### config.mk
export PLATFORM = ihp-sg13g2
export DESIGN_NAME = display_driver_flat
export DESIGN_NICKNAME = d
export VERILOG_FILES = /design/src/rtl/display_pkg.sv /design/src/rtl/display_if.sv /design/src/rtl/display_timing.sv /design/src/rtl/display_driver.sv /design/src/flat_wrapper.sv
export SDC_FILE = /design/constraint.sdc
export NUM_CORES = 1
export LEC_CHECK = 0
export BUFFER_PORTS_ARGS = -buffer_cell sg13g2_buf_2
export CAP_MARGIN = 20
export CORE_MARGIN = 24
export CORE_UTILIZATION = 45
export DETAILED_ROUTE_END_ITERATION = 8
export GPL_ROUTABILITY_DRIVEN = 0
export PLACE_DENSITY = 0.7
export SYNTH_ARGS = -nofsm -noshare
export SYNTH_HDL_FRONTEND = slang
export SYNTH_HIERARCHICAL = 1
export SYNTH_SLANG_ARGS = --single-unit
### constraint.sdc
create_clock -name clk -period 1.3 [get_ports clk]
set_input_delay 0.13 -clock clk [delete_from_list [all_inputs] [get_ports clk]]
set_output_delay 0.13 -clock clk [all_outputs]
set_load 0.1 [all_outputs]
### src/rtl/display_pkg.sv
// Shared constants and pixel/timing types for the micro-display path.
// Default raster geometry is the 640x400 panel mode.
package display_pkg;

    localparam int H_ACTIVE = 640;
    localparam int H_FRONT  = 24;
    localparam int H_SYNC   = 32;
    localparam int H_BACK   = 104;

    localparam int V_ACTIVE = 400;
    localparam int V_FRONT  = 4;
    localparam int V_SYNC   = 4;
    localparam int V_BACK   = 12;

    localparam int   RD_LATENCY   = 2;
    localparam logic SYNC_ACT_LOW = 1'b1;
    localparam int   ADDR_W       = 18;

    typedef struct packed {
        logic [3:0] y;
        logic [2:0] cr;
        logic [2:0] cb;
    } pix_t;

    // Raw timing flags, active-high, before pin polarity is applied
    typedef struct packed {
        logic de;
        logic hs;
        logic vs;
    } tsig_t;

endpackage

### src/rtl/display_if.sv
// Frame-buffer read port plus panel pins of the display driver.
// master = driver side, slave = memory/panel side.
interface display_if;
    import display_pkg::*;

    logic [ADDR_W-1:0] rd_addr;
    pix_t              color;
    logic              clock_out;
    logic              hsync;
    logic              vsync;
    logic [3:0]        y;
    logic [2:0]        cr;
    logic [2:0]        cb;

    modport master (
        output rd_addr, clock_out, hsync, vsync, y, cr, cb,
        input  color
    );

    modport slave (
        input  rd_addr, clock_out, hsync, vsync, y, cr, cb,
        output color
    );

endinterface

### src/rtl/display_timing.sv
// Raster counters, region decode, run control and frame-buffer address.
// rd_addr is combinational from the registered counters.
module display_timing
    import display_pkg::*;
#(
    parameter int H_ACT = display_pkg::H_ACTIVE,
    parameter int H_FP  = display_pkg::H_FRONT,
    parameter int H_SW  = display_pkg::H_SYNC,
    parameter int H_BP  = display_pkg::H_BACK,
    parameter int V_ACT = display_pkg::V_ACTIVE,
    parameter int V_FP  = display_pkg::V_FRONT,
    parameter int V_SW  = display_pkg::V_SYNC,
    parameter int V_BP  = display_pkg::V_BACK
) (
    input  logic              clk,
    input  logic              reset_n,
    input  logic              ready,
    output logic              running,
    output tsig_t             tsig,
    output logic [ADDR_W-1:0] rd_addr
);

    localparam int H_TOT = H_ACT + H_FP + H_SW + H_BP;
    localparam int V_TOT = V_ACT + V_FP + V_SW + V_BP;
    localparam int HW    = $clog2(H_TOT);
    localparam int VW    = $clog2(V_TOT);

    localparam logic [HW-1:0] H_LAST = HW'(H_TOT - 1);
    localparam logic [HW-1:0] H_AEND = HW'(H_ACT);
    localparam logic [HW-1:0] HS_BEG = HW'(H_ACT + H_FP);
    localparam logic [HW-1:0] HS_END = HW'(H_ACT + H_FP + H_SW);

    localparam logic [VW-1:0] V_LAST = VW'(V_TOT - 1);
    localparam logic [VW-1:0] V_AEND = VW'(V_ACT);
    localparam logic [VW-1:0] V_ALST = VW'(V_ACT - 1);
    localparam logic [VW-1:0] VS_BEG = VW'(V_ACT + V_FP);
    localparam logic [VW-1:0] VS_END = VW'(V_ACT + V_FP + V_SW);

    localparam logic [ADDR_W-1:0] LINE_STEP = ADDR_W'(H_ACT);
    localparam logic [ADDR_W-1:0] PIX_LAST  = ADDR_W'(H_ACT - 1);

    logic              running_q, running_d;
    logic [HW-1:0]     h_cnt_q, h_cnt_d;
    logic [VW-1:0]     v_cnt_q, v_cnt_d;
    logic [ADDR_W-1:0] base_q, base_d;
    logic              h_last, v_last, frame_end;

    // Next-state: counters advance while running; the line base
    // steps by one row per active line and freezes on the last row
    always_comb begin
        h_last    = (h_cnt_q == H_LAST);
        v_last    = (v_cnt_q == V_LAST);
        frame_end = running_q & h_last & v_last;
        running_d = running_q ? ~(frame_end & ~ready) : ready;
        h_cnt_d   = h_cnt_q;
        v_cnt_d   = v_cnt_q;
        base_d    = base_q;
        if (running_q) begin
            if (h_last) begin
                h_cnt_d = '0;
                if (v_last) begin
                    v_cnt_d = '0;
                    base_d  = '0;
                end else begin
                    v_cnt_d = v_cnt_q + 1'b1;
                    if (v_cnt_q < V_ALST) begin
                        base_d = base_q + LINE_STEP;
                    end
                end
            end else begin
                h_cnt_d = h_cnt_q + 1'b1;
            end
        end
    end

    // Region decode and address; outside active pixels the address
    // holds the last pixel of the current row
    always_comb begin
        tsig.de = running_q & (h_cnt_q < H_AEND) & (v_cnt_q < V_AEND);
        tsig.hs = running_q & (h_cnt_q >= HS_BEG) & (h_cnt_q < HS_END);
        tsig.vs = running_q & (v_cnt_q >= VS_BEG) & (v_cnt_q < VS_END);
        rd_addr = '0;
        if (running_q) begin
            rd_addr = base_q + (tsig.de ? ADDR_W'(h_cnt_q) : PIX_LAST);
        end
    end

    // Counter and run-state registers
    always_ff @(posedge clk or negedge reset_n) begin
        if (!reset_n) begin
            running_q <= 1'b0;
            h_cnt_q   <= '0;
            v_cnt_q   <= '0;
            base_q    <= '0;
        end else begin
            running_q <= running_d;
            h_cnt_q   <= h_cnt_d;
            v_cnt_q   <= v_cnt_d;
            base_q    <= base_d;
        end
    end

    assign running = running_q;

endmodule

### src/rtl/display_driver.sv
// Display driver top: timing core, sync/de delay line matching the
// frame-buffer + colour-table latency, and the panel output registers.
module display_driver
    import display_pkg::*;
#(
    parameter int H_ACT = display_pkg::H_ACTIVE,
    parameter int H_FP  = display_pkg::H_FRONT,
    parameter int H_SW  = display_pkg::H_SYNC,
    parameter int H_BP  = display_pkg::H_BACK,
    parameter int V_ACT = display_pkg::V_ACTIVE,
    parameter int V_FP  = display_pkg::V_FRONT,
    parameter int V_SW  = display_pkg::V_SYNC,
    parameter int V_BP  = display_pkg::V_BACK
) (
    input  logic      clk,
    input  logic      reset_n,
    input  logic      ready,
    display_if.master bus
);

    logic              running;
    tsig_t             tsig;
    logic [ADDR_W-1:0] rd_addr;

    display_timing #(
        .H_ACT(H_ACT), .H_FP(H_FP), .H_SW(H_SW), .H_BP(H_BP),
        .V_ACT(V_ACT), .V_FP(V_FP), .V_SW(V_SW), .V_BP(V_BP)
    ) u_timing (
        .clk     (clk),
        .reset_n (reset_n),
        .ready   (ready),
        .running (running),
        .tsig    (tsig),
        .rd_addr (rd_addr)
    );

    assign bus.rd_addr = rd_addr;

    tsig_t pipe_q [RD_LATENCY];
    tsig_t pipe_d [RD_LATENCY];
    tsig_t tap;
    logic  hsync_q, hsync_d;
    logic  vsync_q, vsync_d;
    pix_t  pix_q, pix_d;

    // Delay line so timing flags arrive with the colour they addressed
    always_comb begin
        pipe_d[0] = tsig;
        for (int i = 1; i < RD_LATENCY; i++) begin
            pipe_d[i] = pipe_q[i-1];
        end
    end

    // Delay-line registers
    always_ff @(posedge clk or negedge reset_n) begin
        if (!reset_n) begin
            for (int i = 0; i < RD_LATENCY; i++) begin
                pipe_q[i] <= '0;
            end
        end else begin
            pipe_q <= pipe_d;
        end
    end

    assign tap = pipe_q[RD_LATENCY-1];

    // Pin values: polarity-adjusted syncs, black during blanking
    always_comb begin
        hsync_d = tap.hs ^ SYNC_ACT_LOW;
        vsync_d = tap.vs ^ SYNC_ACT_LOW;
        pix_d   = tap.de ? bus.color : '0;
    end

    // Output registers; reset to inactive sync level and black
    always_ff @(posedge clk or negedge reset_n) begin
        if (!reset_n) begin
            hsync_q <= SYNC_ACT_LOW;
            vsync_q <= SYNC_ACT_LOW;
            pix_q   <= '0;
        end else begin
            hsync_q <= hsync_d;
            vsync_q <= vsync_d;
            pix_q   <= pix_d;
        end
    end

    assign bus.hsync = hsync_q;
    assign bus.vsync = vsync_q;
    assign bus.y     = pix_q.y;
    assign bus.cr    = pix_q.cr;
    assign bus.cb    = pix_q.cb;

    // Inverted clock puts the panel's rising edge mid-data-eye
    assign bus.clock_out = running & ~clk;

endmodule

### src/flat_wrapper.sv
// flat-port wrapper written by rule: the top's interface ports become plain ports
module display_driver_flat import display_pkg::*;
#(
    parameter int H_ACT = display_pkg::H_ACTIVE,
    parameter int H_FP  = display_pkg::H_FRONT,
    parameter int H_SW  = display_pkg::H_SYNC,
    parameter int H_BP  = display_pkg::H_BACK,
    parameter int V_ACT = display_pkg::V_ACTIVE,
    parameter int V_FP  = display_pkg::V_FRONT,
    parameter int V_SW  = display_pkg::V_SYNC,
    parameter int V_BP  = display_pkg::V_BACK
)
  (clk, reset_n, ready, bus_rd_addr, bus_clock_out, bus_hsync, bus_vsync, bus_y, bus_cr, bus_cb, bus_color);
  display_if bus_i ();
  input  logic clk;
  input  logic reset_n;
  input  logic ready;
  output wire logic [$bits(bus_i.rd_addr)-1:0] bus_rd_addr;
  output wire logic [$bits(bus_i.clock_out)-1:0] bus_clock_out;
  output wire logic [$bits(bus_i.hsync)-1:0] bus_hsync;
  output wire logic [$bits(bus_i.vsync)-1:0] bus_vsync;
  output wire logic [$bits(bus_i.y)-1:0] bus_y;
  output wire logic [$bits(bus_i.cr)-1:0] bus_cr;
  output wire logic [$bits(bus_i.cb)-1:0] bus_cb;
  input wire logic [$bits(bus_i.color)-1:0] bus_color;
  assign bus_rd_addr = bus_i.rd_addr;
  assign bus_clock_out = bus_i.clock_out;
  assign bus_hsync = bus_i.hsync;
  assign bus_vsync = bus_i.vsync;
  assign bus_y = bus_i.y;
  assign bus_cr = bus_i.cr;
  assign bus_cb = bus_i.cb;
  assign bus_i.color = bus_color;
  display_driver #(.H_ACT(H_ACT), .H_FP(H_FP), .H_SW(H_SW), .H_BP(H_BP), .V_ACT(V_ACT), .V_FP(V_FP), .V_SW(V_SW), .V_BP(V_BP)) u_core (.clk(clk), .reset_n(reset_n), .ready(ready), .bus(bus_i));
endmodule
# Yosys cells after proc, flatten, opt, wreduce, memory -nomap -nowiden
# Index checks and enable logic that the tools add are counted.
[op_classes]
addsub = 4
magnitude_cmp = 7
n_eq_ne = 2
mux = 8
bitwise = 15
reduce_logical = 3
[op_table]
columns = ["operator", "count"]
rows = [
  ["$mux W18", 3],
  ["$mux W10", 3],
  ["$lt A9 B9 Y1 const B", 3],
  ["$lt A10 B10 Y1 const B", 2],
  ["$add A18 B10 Y18", 1],
  ["$add A18 B10 Y18 const B", 1],
  ["$add A10 B1 Y10 const B", 1],
  ["$and A1 B1 Y1", 10],
  ["$eq A10 B10 Y1 const B", 1],
  ["$ge A10 B10 Y1 const B", 1],
  ["$add A9 B1 Y9 const B", 1],
  ["$eq A9 B9 Y1 const B", 1],
  ["$ge A9 B9 Y1 const B", 1],
  ["$mux W9", 1],
  ["$not A1 Y1", 5],
  ["$reduce_and A3 Y1", 1],
  ["$reduce_and A2 Y1", 1],
  ["$reduce_bool A2 Y1", 1],
  ["$mux W1", 1],
]
[word_totals]
register_bits = 56
input_bits = 13

# Logic depth before layout (Yosys ltp)
# Gate-level depths: netlist of the first run.
[depth]
word_depth = 6
depth_mapped = 8

# Hierarchy
# Netlist of the first run, hierarchy kept.
[by_module_without_submodules]
columns = ["mod", "n_inst", "cells_each", "area_per_inst_um2"]
rows = [
  ["display_timing", 1, 233, 3541.7],
  ["display_driver", 1, 31, 992.5],
]

==> run metrics, run 1 <==
status complete, but fails checks; failing checks negative setup slack; leakage power ~250 nW; initial antenna violation count 0; Slew @ Worst Pin 224 ps; Critical Path Most Common Cell o21ai_1; Starting Density 0.478; vias in the first global route about 2300; YS warnings 5; end point of the critical path bus_rd_addr[15]; Avg WL per Cell 22.6 µm; Yosys reg bits 49; DR WL Metal3 3800 µm; fin. max-slew vios 0; biggest cell delay along the critical path ~190 ps; synthesized cell area around 0.0045 mm²; Worst Path Required approximately 1200 ps; Metal4 Usage GRT 0; grt peak-use layer Metal2; peak supply drop 6.51 mV; clock slew at reported path FFs 50 ps; post-synth cell types 32; DP HPWL 6500 µm; Worst path slowest cell dfrbpq_2; critical path class reg -> out; Max-Slew Margin vs Limit 0.911; unrepaired setup endpoints after global routing yes; period utilisation layout 1.21; largest net degree at the start of global routing 9; number of max-cap violations 0; largest fanout on the critical path 8; GRT Metal3 Usage 0.0849; DRC violations left 0; Die X-Extent between 100 and 150 µm; final hold vios 0; Finish-stage setup viols 18; DRT Pass-1 Iters 4; Metal2 usage 0.151; TritonCTS clock tree built; Gate Count Post-Synth 264; worst clock skew 4.55 ps; syn nets 277; Die Y-Extent roughly 150 µm; CP Cell Sequence nor3_2 -> o21ai_1 -> buf_2 -> o21ai_1 -> buf_2 -> o21ai_1 -> a21oi_2 -> buf_16; Core Rows 25; Ports 44; PortBufs 43; crit path buf inv count 3; Final Critical Period 1570 ps; first-pass GRT wire length approximately 14000 µm; CP Launch Type flip-flop; All-Layer GR Usage 0.0571; WL Metal2 4890 µm; syn_area_per_cell 17.2 µm²; CP Launch Point u_core/u_timing/v_cnt_q[6]; final wirelength approximately 9000 µm; Reg-to-Reg End u_core/u_timing/base_q[7]; FF-to-FF setup slack ~40 ps; Max Clk Rate between 600 and 700 MHz; grt ovf 0; # diodes 0; Core ar. 0.00948 mm²; routed wire length on Metal4 between 300 and 400 µm; Die ar. 0.0220 mm²; max-fanout violation count 0; Worst path top cell family by delay compound AO/OA/AOI/OAI gates; arrival time at the worst endpoint 1440 ps; FF-to-FF Start u_core/u_timing/h_cnt_q[7]; TAP cells 0; FILL cells 438; CP endpoint kind output pin; Area growth, synth to finish 42.4%; Setup WS pre-CTS -34.4 ps; Worst Reg-to-Reg Cells 9; drt initial violations 164; Pwr per Cell Area 631 mW/mm²; Synth Flop Type dfrbpq_1; register area share after synthesis 0.529; layout net count 408; slack of the critical path -268 ps; layout cell share with drive strength beyond 1 0.270; Vias per Instance 5.75; WHS about 48 ps; Post-DRT Antenna Nets 0; worst skew pair latency 310 ps; Worst path depth 8; via count ~2300; worst hold path class in -> async
registers in the layout (all words and copies together) (netlist names):
register                 flops
u_core/pipe_q                3
u_core/bus.cr                3
u_core/bus.vsync             1
u_core/u_timing/h_cnt_q     10
u_core/u_timing/base_q      11
u_core/u_timing/running      1
u_core/pipe_d                3
u_core/bus.y                 4
u_core/u_timing/v_cnt_q      9
u_core/bus.hsync             1
u_core/bus.cb                3
synthesized netlist by cell type, types with 3 or more instances:
| master | instances | area share |
|---|---|---|
| dfrbpq_1 | 49 | 0.53 |
| o21ai_1 | 23 | 0.046 |
| a21oi_1 | 21 | 0.042 |
| inv_1 | 19 | 0.023 |
| nand2_1 | 19 | 0.030 |
| nor2_1 | 14 | 0.022 |
| and2_1 | 13 | 0.026 |
| xnor2_1 | 13 | 0.042 |
| a21o_1 | 11 | 0.031 |
| nand3_1 | 10 | 0.020 |
| nand4_1 | 10 | 0.024 |
| xor2_1 | 8 | 0.026 |
| buf_1 | 7 | 0.011 |
| or3_1 | 7 | 0.020 |
| and4_1 | 5 | 0.016 |
| buf_2 | 5 | 0.010 |
| nor3_1 | 5 | 0.010 |
| and3_1 | 3 | 0.0084 |
| mux2_2 | 3 | 0.013 |
| nand2b_1 | 3 | 0.0060 |
| nor4_1 | 3 | 0.0072 |
area by class of cell:
cell class	count	area, µm²	area share
Timing Repair Buffer	129	1700	0.263
Inverter	20	114	0.0177
Multi-Input combinational cell	182	2000	0.311
Sequential cell	49	2420	0.374
Clock buffer	13	183	0.0284
Clock inverter	7	38.1	0.00590
timing repair:
action	4_1_cts	5_1_grt
setup endpoints to repair	18	33
resized for setup	26	16
hold buffers	11	0
pin swaps	15	19
endpoints found under the hold margin	11	0
setup buffers	18	13
report_power, final:
group          switching (mW)  internal, mW
Clock                   0.466         0.376
Sequential             0.0559          2.16
Combinational           0.613         0.402
Total                    1.13          2.94
placed cells by master (no fill, tap or decap), types with 11 or more instances in the layout:
| cell | count |
|---|---|
| xnor2_1 | 13 |
| buf_16 | 12 |
| buf_1 | 63 |
| buf_2 | 34 |
| a21oi_1 | 14 |
| a21o_1 | 11 |
| dfrbpq_1 | 40 |
| nand2_1 | 16 |
| o21ai_1 | 23 |
| buf_4 | 14 |
| dlygate4sd3_1 | 11 |
| and2_1 | 13 |
| inv_1 | 24 |
layer usage:
layer,part of all wire,vias up
Metal5,0,-
Metal4,0.040,0
Metal3,0.42,72
Metal2,0.54,1016
Metal1,-,1213
worst register-to-register path: cells and delay by family, from the launching register on:
family,cells,stage delay [ps]
muxes,1,140
and+or+nand+nor,4,470
buffers and inverters,4,340
DFF,1,200
kinds of logic after synthesis:
group / Yosys count / synth area share
xor+xnor: 21 / 0.0672
buf+inv: 33 / 0.0508
mux: 4 / 0.0172
simple gates: 100 / 0.211
flops: 49 / 0.529
compound gates: 57 / 0.124
worst min path at each step:
stage	from	end	slack (ps)	depth (start not counted)
2_1_floorplan	u_core/pipe_q[1]	u_core/bus.hsync	180	0
3_5_place_dp	u_core/pipe_d[0]	u_core/pipe_q[0]	190	0
3_3_place_gp	u_core/pipe_q[0]	u_core/bus.vsync	180	0
6_report	reset_n	u_core/u_timing/h_cnt_q[9]	50	1
4_1_cts	reset_n	u_core/u_timing/h_cnt_q[9]	30	1
5_1_grt	reset_n	u_core/u_timing/h_cnt_q[9]	20	1
stage by stage:
step	setup TNS, ps	cells	instance area [µm²]	power (mW)	util
after floorplan	-190	264	4590	2.95	-
after global placement	-35.7	344	5670	3.22	0.598
after detailed placement	-115	344	5670	3.23	0.598
after CTS	-4310	392	6330	4.08	0.668
after global routing	-6570	400	6460	4.22	0.681
final	-4190	400	6460	4.07	0.681
Power figures use the tool's default switching activity.
==> run 2, diff against run 1 <==
--- a/config.mk
+++ b/config.mk
@@ -9,9 +9,11 @@
 export CAP_MARGIN = 20
 export CORE_MARGIN = 24
 export CORE_UTILIZATION = 45
+export CTS_CLUSTER_DIAMETER = 150
 export DETAILED_ROUTE_END_ITERATION = 8
 export GPL_ROUTABILITY_DRIVEN = 0
 export PLACE_DENSITY = 0.7
+export RECOVER_POWER = 25
 export SYNTH_ARGS = -nofsm -noshare
 export SYNTH_HDL_FRONTEND = slang
 export SYNTH_HIERARCHICAL = 1
==> run metrics, run 2 (synthesis gave the netlist of run 1 again) <==
status complete, but fails checks; Avg WL per Cell 22.5 µm; Area growth, synth to finish 42.3%; failing checks negative setup slack; TAP cells 0; layout net count 408; commonest non-fill, non-tap cell in the layout buf_1; Core ar. 0.00948 mm²; DR WL Metal3 3770 µm; max-fanout violation count 0; worst clock skew around 4.2 ps; CP Launch Type flip-flop; # diodes 0; largest fanout on the critical path 8; fin. max-slew vios 0; final hold vios 0; routed wire length on Metal4 312 µm; Die Y-Extent between 100 and 150 µm; Die ar. ~0.022 mm²; Vias per Instance between 5 and 6; Worst Path Required ~1200 ps; max reg flops 11; Worst path top cell family by delay compound AO/OA/AOI/OAI gates; leakage power 248 nW; Starting Density 0.478; placed cell areas 0.00567 mm²; PortBufs between 40 and 50; TritonCTS clock tree built; final wirelength 9010 µm; Final Critical Period 1580 ps; first-pass GRT wire length about 14000 µm; CP Cell Sequence nor3_2 -> o21ai_1 -> buf_2 -> o21ai_1 -> buf_2 -> o21ai_1 -> a21oi_2 -> buf_16; placed cells 344; slack of the critical path -278 ps; peak supply drop 6.51 mV; biggest regs u_core/u_timing/base_q (11), u_core/u_timing/h_cnt_q (10), u_core/u_timing/v_cnt_q (9); vias in the first global route around 2300; Max-Slew Margin vs Limit 0.911; most frequent cells in the layout buf_1 (66), dfrbpq_1 (40), buf_2 (31); largest net degree at the start of global routing 9; Slew @ Worst Pin around 220 ps; arrival time at the worst endpoint 1450 ps; via count between 2000 and 2500; number of max-cap violations 0; biggest cell delay along the critical path around 190 ps; Design Area, Final 0.00645 mm²; WL Metal2 around 4900 µm; FILL cells 438; DRT Pass-1 Iters 4; Ports 44; DP HPWL between 6000 and 7000 µm; Die X-Extent roughly 150 µm; crit path buf inv count 3; Pwr per Cell Area 632 mW/mm²; period utilisation layout 1.21; grt ovf 0; clock slew at reported path FFs 50 ps; Post-DRT Antenna Nets 0; Worst path slowest cell dfrbpq_2; most flop-heavy register u_core/u_timing/base_q; worst skew pair latency 310 ps; layout cell share with drive strength beyond 1 0.263; Finish-stage setup viols 18; All-Layer GR Usage 0.0571; Core Rows 25; worst hold path class in -> async; drt initial violations 175; critical path class reg -> out; Max Clk Rate 634 MHz; initial antenna violation count 0; Non-Filler Instances 400; DRC violations left 0; Critical Path Most Common Cell o21ai_1; CP endpoint kind output pin; unrepaired setup endpoints after global routing yes
## run 2: cell count changes in the layout (fill, tap and decap cells not counted)
cell,before,now
buf_2,34,31
buf_1,63,66
## run 2: path summary, 6_finish.rpt
kind                       slack [ps]  depth (start not counted)                        from                         end
max in group asynchronous         730                          3                     reset_n            u_core/pipe_q[0]
setup reg to reg                   50                          9  u_core/u_timing/h_cnt_q[7]   u_core/u_timing/base_q[7]
min in group clk                  200                          0            u_core/pipe_q[0]            u_core/bus.vsync
hold reg to reg                   200                          0            u_core/pipe_q[0]            u_core/bus.vsync
hold / removal                    100                          1                     reset_n  u_core/u_timing/h_cnt_q[9]
setup / recovery                 -280                          8  u_core/u_timing/v_cnt_q[6]             bus_rd_addr[15]
## run 2: final cells by class
| type | instances | area, µm² | area share |
|---|---|---|---|
| Sequential cell | 49 | 2420 | 0.375 |
| Inverter | 20 | 114 | 0.0177 |
| Timing Repair Buffer | 129 | 1690 | 0.262 |
| Clock inverter | 7 | 38.1 | 0.00591 |
| Multi-Input combinational cell | 182 | 2000 | 0.311 |
| Clock buffer | 13 | 183 | 0.0284 |
## run 2: power breakdown
part	total [mW]	internal [mW]	switching (mW)
clock network	0.843	0.376	0.467
logic	1.01	0.401	0.612
registers	2.22	2.16	0.0576
## run 2: per-stage QoR
step | utilization | hold WS (ps) | setup TNS (ps) | power (mW) | setup slack, ps
floorplan | - | 184 | -190 | 2.95 | -99.1
global placement | 0.598 | 184 | -35.7 | 3.22 | -13.6
detailed placement | 0.598 | 188 | -115 | 3.23 | -34.4
CTS | 0.668 | 34.6 | -4310 | 4.08 | -279
global route | 0.680 | 92.8 | -6570 | 4.22 | -401
finish | 0.680 | 103 | -4270 | 4.08 | -278
## run 2: per-layer routing
metal	vias up	global-route usage	share of wire
Metal3	66	0.0849	0.42
Metal5	-	0	0
Metal1	1214	-	-
Metal4	0	0	0.035
Metal2	1017	0.151	0.55
## run 2: timing repair
action,4_1_cts,5_1_grt
setup buffers,18,13
pin swaps,15,19
setup endpoints to repair,18,33
gates resized for setup,26,16
hold buffers,11,0
endpoints found under the hold margin,11,0
==> run 3, diff against run 2 <==
--- a/config.mk
+++ b/config.mk
@@ -8,11 +8,10 @@
 export BUFFER_PORTS_ARGS = -buffer_cell sg13g2_buf_2
 export CAP_MARGIN = 20
 export CORE_MARGIN = 24
-export CORE_UTILIZATION = 45
+export CORE_UTILIZATION = 40
 export CTS_CLUSTER_DIAMETER = 150
 export DETAILED_ROUTE_END_ITERATION = 8
 export GPL_ROUTABILITY_DRIVEN = 0
-export PLACE_DENSITY = 0.7
 export RECOVER_POWER = 25
 export SYNTH_ARGS = -nofsm -noshare
 export SYNTH_HDL_FRONTEND = slang
==> run metrics, run 3 (synthesis gave the netlist of run 1 again) <==
status complete, but fails checks; failing checks negative setup slack; WL Metal2 5020 µm; largest net degree at the start of global routing 9; max reg flops 11; Max-Slew Margin vs Limit 0.898; FF-to-FF Start u_core/u_timing/h_cnt_q[7]; Slew @ Worst Pin 256 ps; Worst Reg-to-Reg Cells 7; Core Rows 27; most flop-heavy register u_core/u_timing/base_q; layout net count 398; Ports 44; worst clock skew 8.44 ps; Die X-Extent around 150 µm; commonest non-fill, non-tap cell in the layout buf_1; final wirelength between 9000 and 10000 µm; Worst path slowest cell dfrbpq_2; Worst Path Required around 1200 ps; arrival time at the worst endpoint 1400 ps; DRC violations left 0; unrepaired setup endpoints after global routing yes; clock slew at reported path FFs 50 ps; PortBufs 43; FF-to-FF setup slack roughly 50 ps; CP endpoint kind output pin; Max Clk Rate 656 MHz; worst skew pair latency 320 ps; via count between 2000 and 2500; max-fanout violation count 0; biggest cell delay along the critical path 200 ps; DR WL Metal3 about 4000 µm; Finish-stage setup viols 18; CP Cell Sequence a22oi_1 -> o21ai_1 -> buf_1 -> o21ai_1 -> buf_2 -> or3_1 -> a21oi_2 -> buf_16; Fin Setup TNS -3320 ps; CP Launch Type flip-flop; # diodes 0; routed wire length on Metal4 342 µm; most frequent cells in the layout buf_1 (53), dfrbpq_1 (39), buf_2 (35); Setup WS pre-CTS 32.0 ps; Die ar. 0.0239 mm²; fin. max-slew vios 0; Vias per Instance 5.89; Core ar. between 0.01 and 0.015 mm²; Post-DRT Antenna Nets 0; Critical Path Most Common Cell o21ai_1; slack of the critical path -225 ps; Avg WL per Cell 23.9 µm; vias in the first global route 2330; grt ovf 0; period utilisation layout 1.17; leakage power 331 nW; largest fanout on the critical path 6; TAP cells 0; initial antenna violation count 0; FILL cells about 540; DRT Pass-1 Iters 4; Area growth, synth to finish 43.5%; drt initial violations 132; final core utilization 0.601; worst hold path class in -> async; WHS 86.7 ps; final hold vios 0; Die Y-Extent between 150 and 200 µm; critical path class reg -> out; All-Layer GR Usage 0.0556; first-pass GRT wire length 14800 µm; Pwr per Cell Area 658 mW/mm²; uppermost layer routed Metal4; CP Launch Point u_core/u_timing/h_cnt_q[7]; layout cell share with drive strength beyond 1 0.287; DP HPWL slightly below 7000 µm; biggest regs u_core/u_timing/base_q (11), u_core/u_timing/h_cnt_q (10), u_core/u_timing/v_cnt_q (9); number of max-cap violations 0; Reg-to-Reg End u_core/u_timing/base_q[17]; Final Critical Period 1530 ps; peak supply drop 8.04 mV; Starting Density 0.419; TritonCTS clock tree built
==> run 3: cell types whose count changed in the layout (fill, tap and decap cells not counted) <==
cell | before | now
and4_2 | 1 | 0
buf_16 | 12 | 18
nor2_1 | 8 | 9
dfrbpq_1 | 40 | 39
nor2_2 | 7 | 6
buf_8 | 8 | 1
inv_1 | 24 | 19
dfrbpq_2 | 9 | 10
inv_2 | 3 | 8
buf_2 | 31 | 35
buf_1 | 66 | 53
and4_1 | 4 | 5
==> run 3: worst max-delay path by stage <==
stage	slack, ps	cells after the start	endpoint
after floorplan	-100	8	bus_rd_addr[7]
after global placement	60	7	bus_rd_addr[17]
after detailed placement	30	7	bus_rd_addr[15]
after CTS	-240	8	bus_rd_addr[12]
after global routing	-340	7	bus_rd_addr[15]
final	-230	8	bus_rd_addr[11]
==> run 3: layer usage <==
metal / GRT usage / vias to the layer above
Metal5: 0 / -
Metal4: 0.00191 / 0
Metal3: 0.0829 / 72
Metal2: 0.145 / 1037
Metal1: - / 1190
==> run 3: what timing repair did <==
item / CTS / global route
hold buffers: 11 / 0
gates resized for setup: 21 / 13
setup buffers: 13 / 4
hold endpoints to repair: 11 / 0
pin swaps: 18 / 18
setup endpoints to repair: 18 / 33
==> run 3: final cells by class <==
cell class	instances	area [µm²]	area share
clock buffers	13	183	0.0282
clock inverters	7	38.1	0.00586
flip-flops and latches	49	2420	0.372
inverters	20	123	0.0190
multi-input cells	182	2000	0.307
repair buffers	119	1740	0.268
==> run 3: worst max-delay path, delay by kind of cell (launching register included) <==
family	cells	cell delay, ps
compound gates	4	380
buf+inv	3	340
flops	1	200
simple gates	1	150
==> run 3: where the power goes <==
part           internal, mW  switching [mW]  total [mW]
registers              2.16          0.0512        2.21
clock network         0.376           0.480       0.856
logic                 0.544           0.664        1.21
==> run 3: per-stage QoR <==
stage                     power [mW]  instance area [µm²]  cells
after global placement          3.52                 5900    344
after detailed placement        3.53                 5900    344
after CTS                       4.31                 6440    387
after floorplan                 2.95                 4590    264
final                           4.28                 6500    390
after global routing            4.44                 6500    390
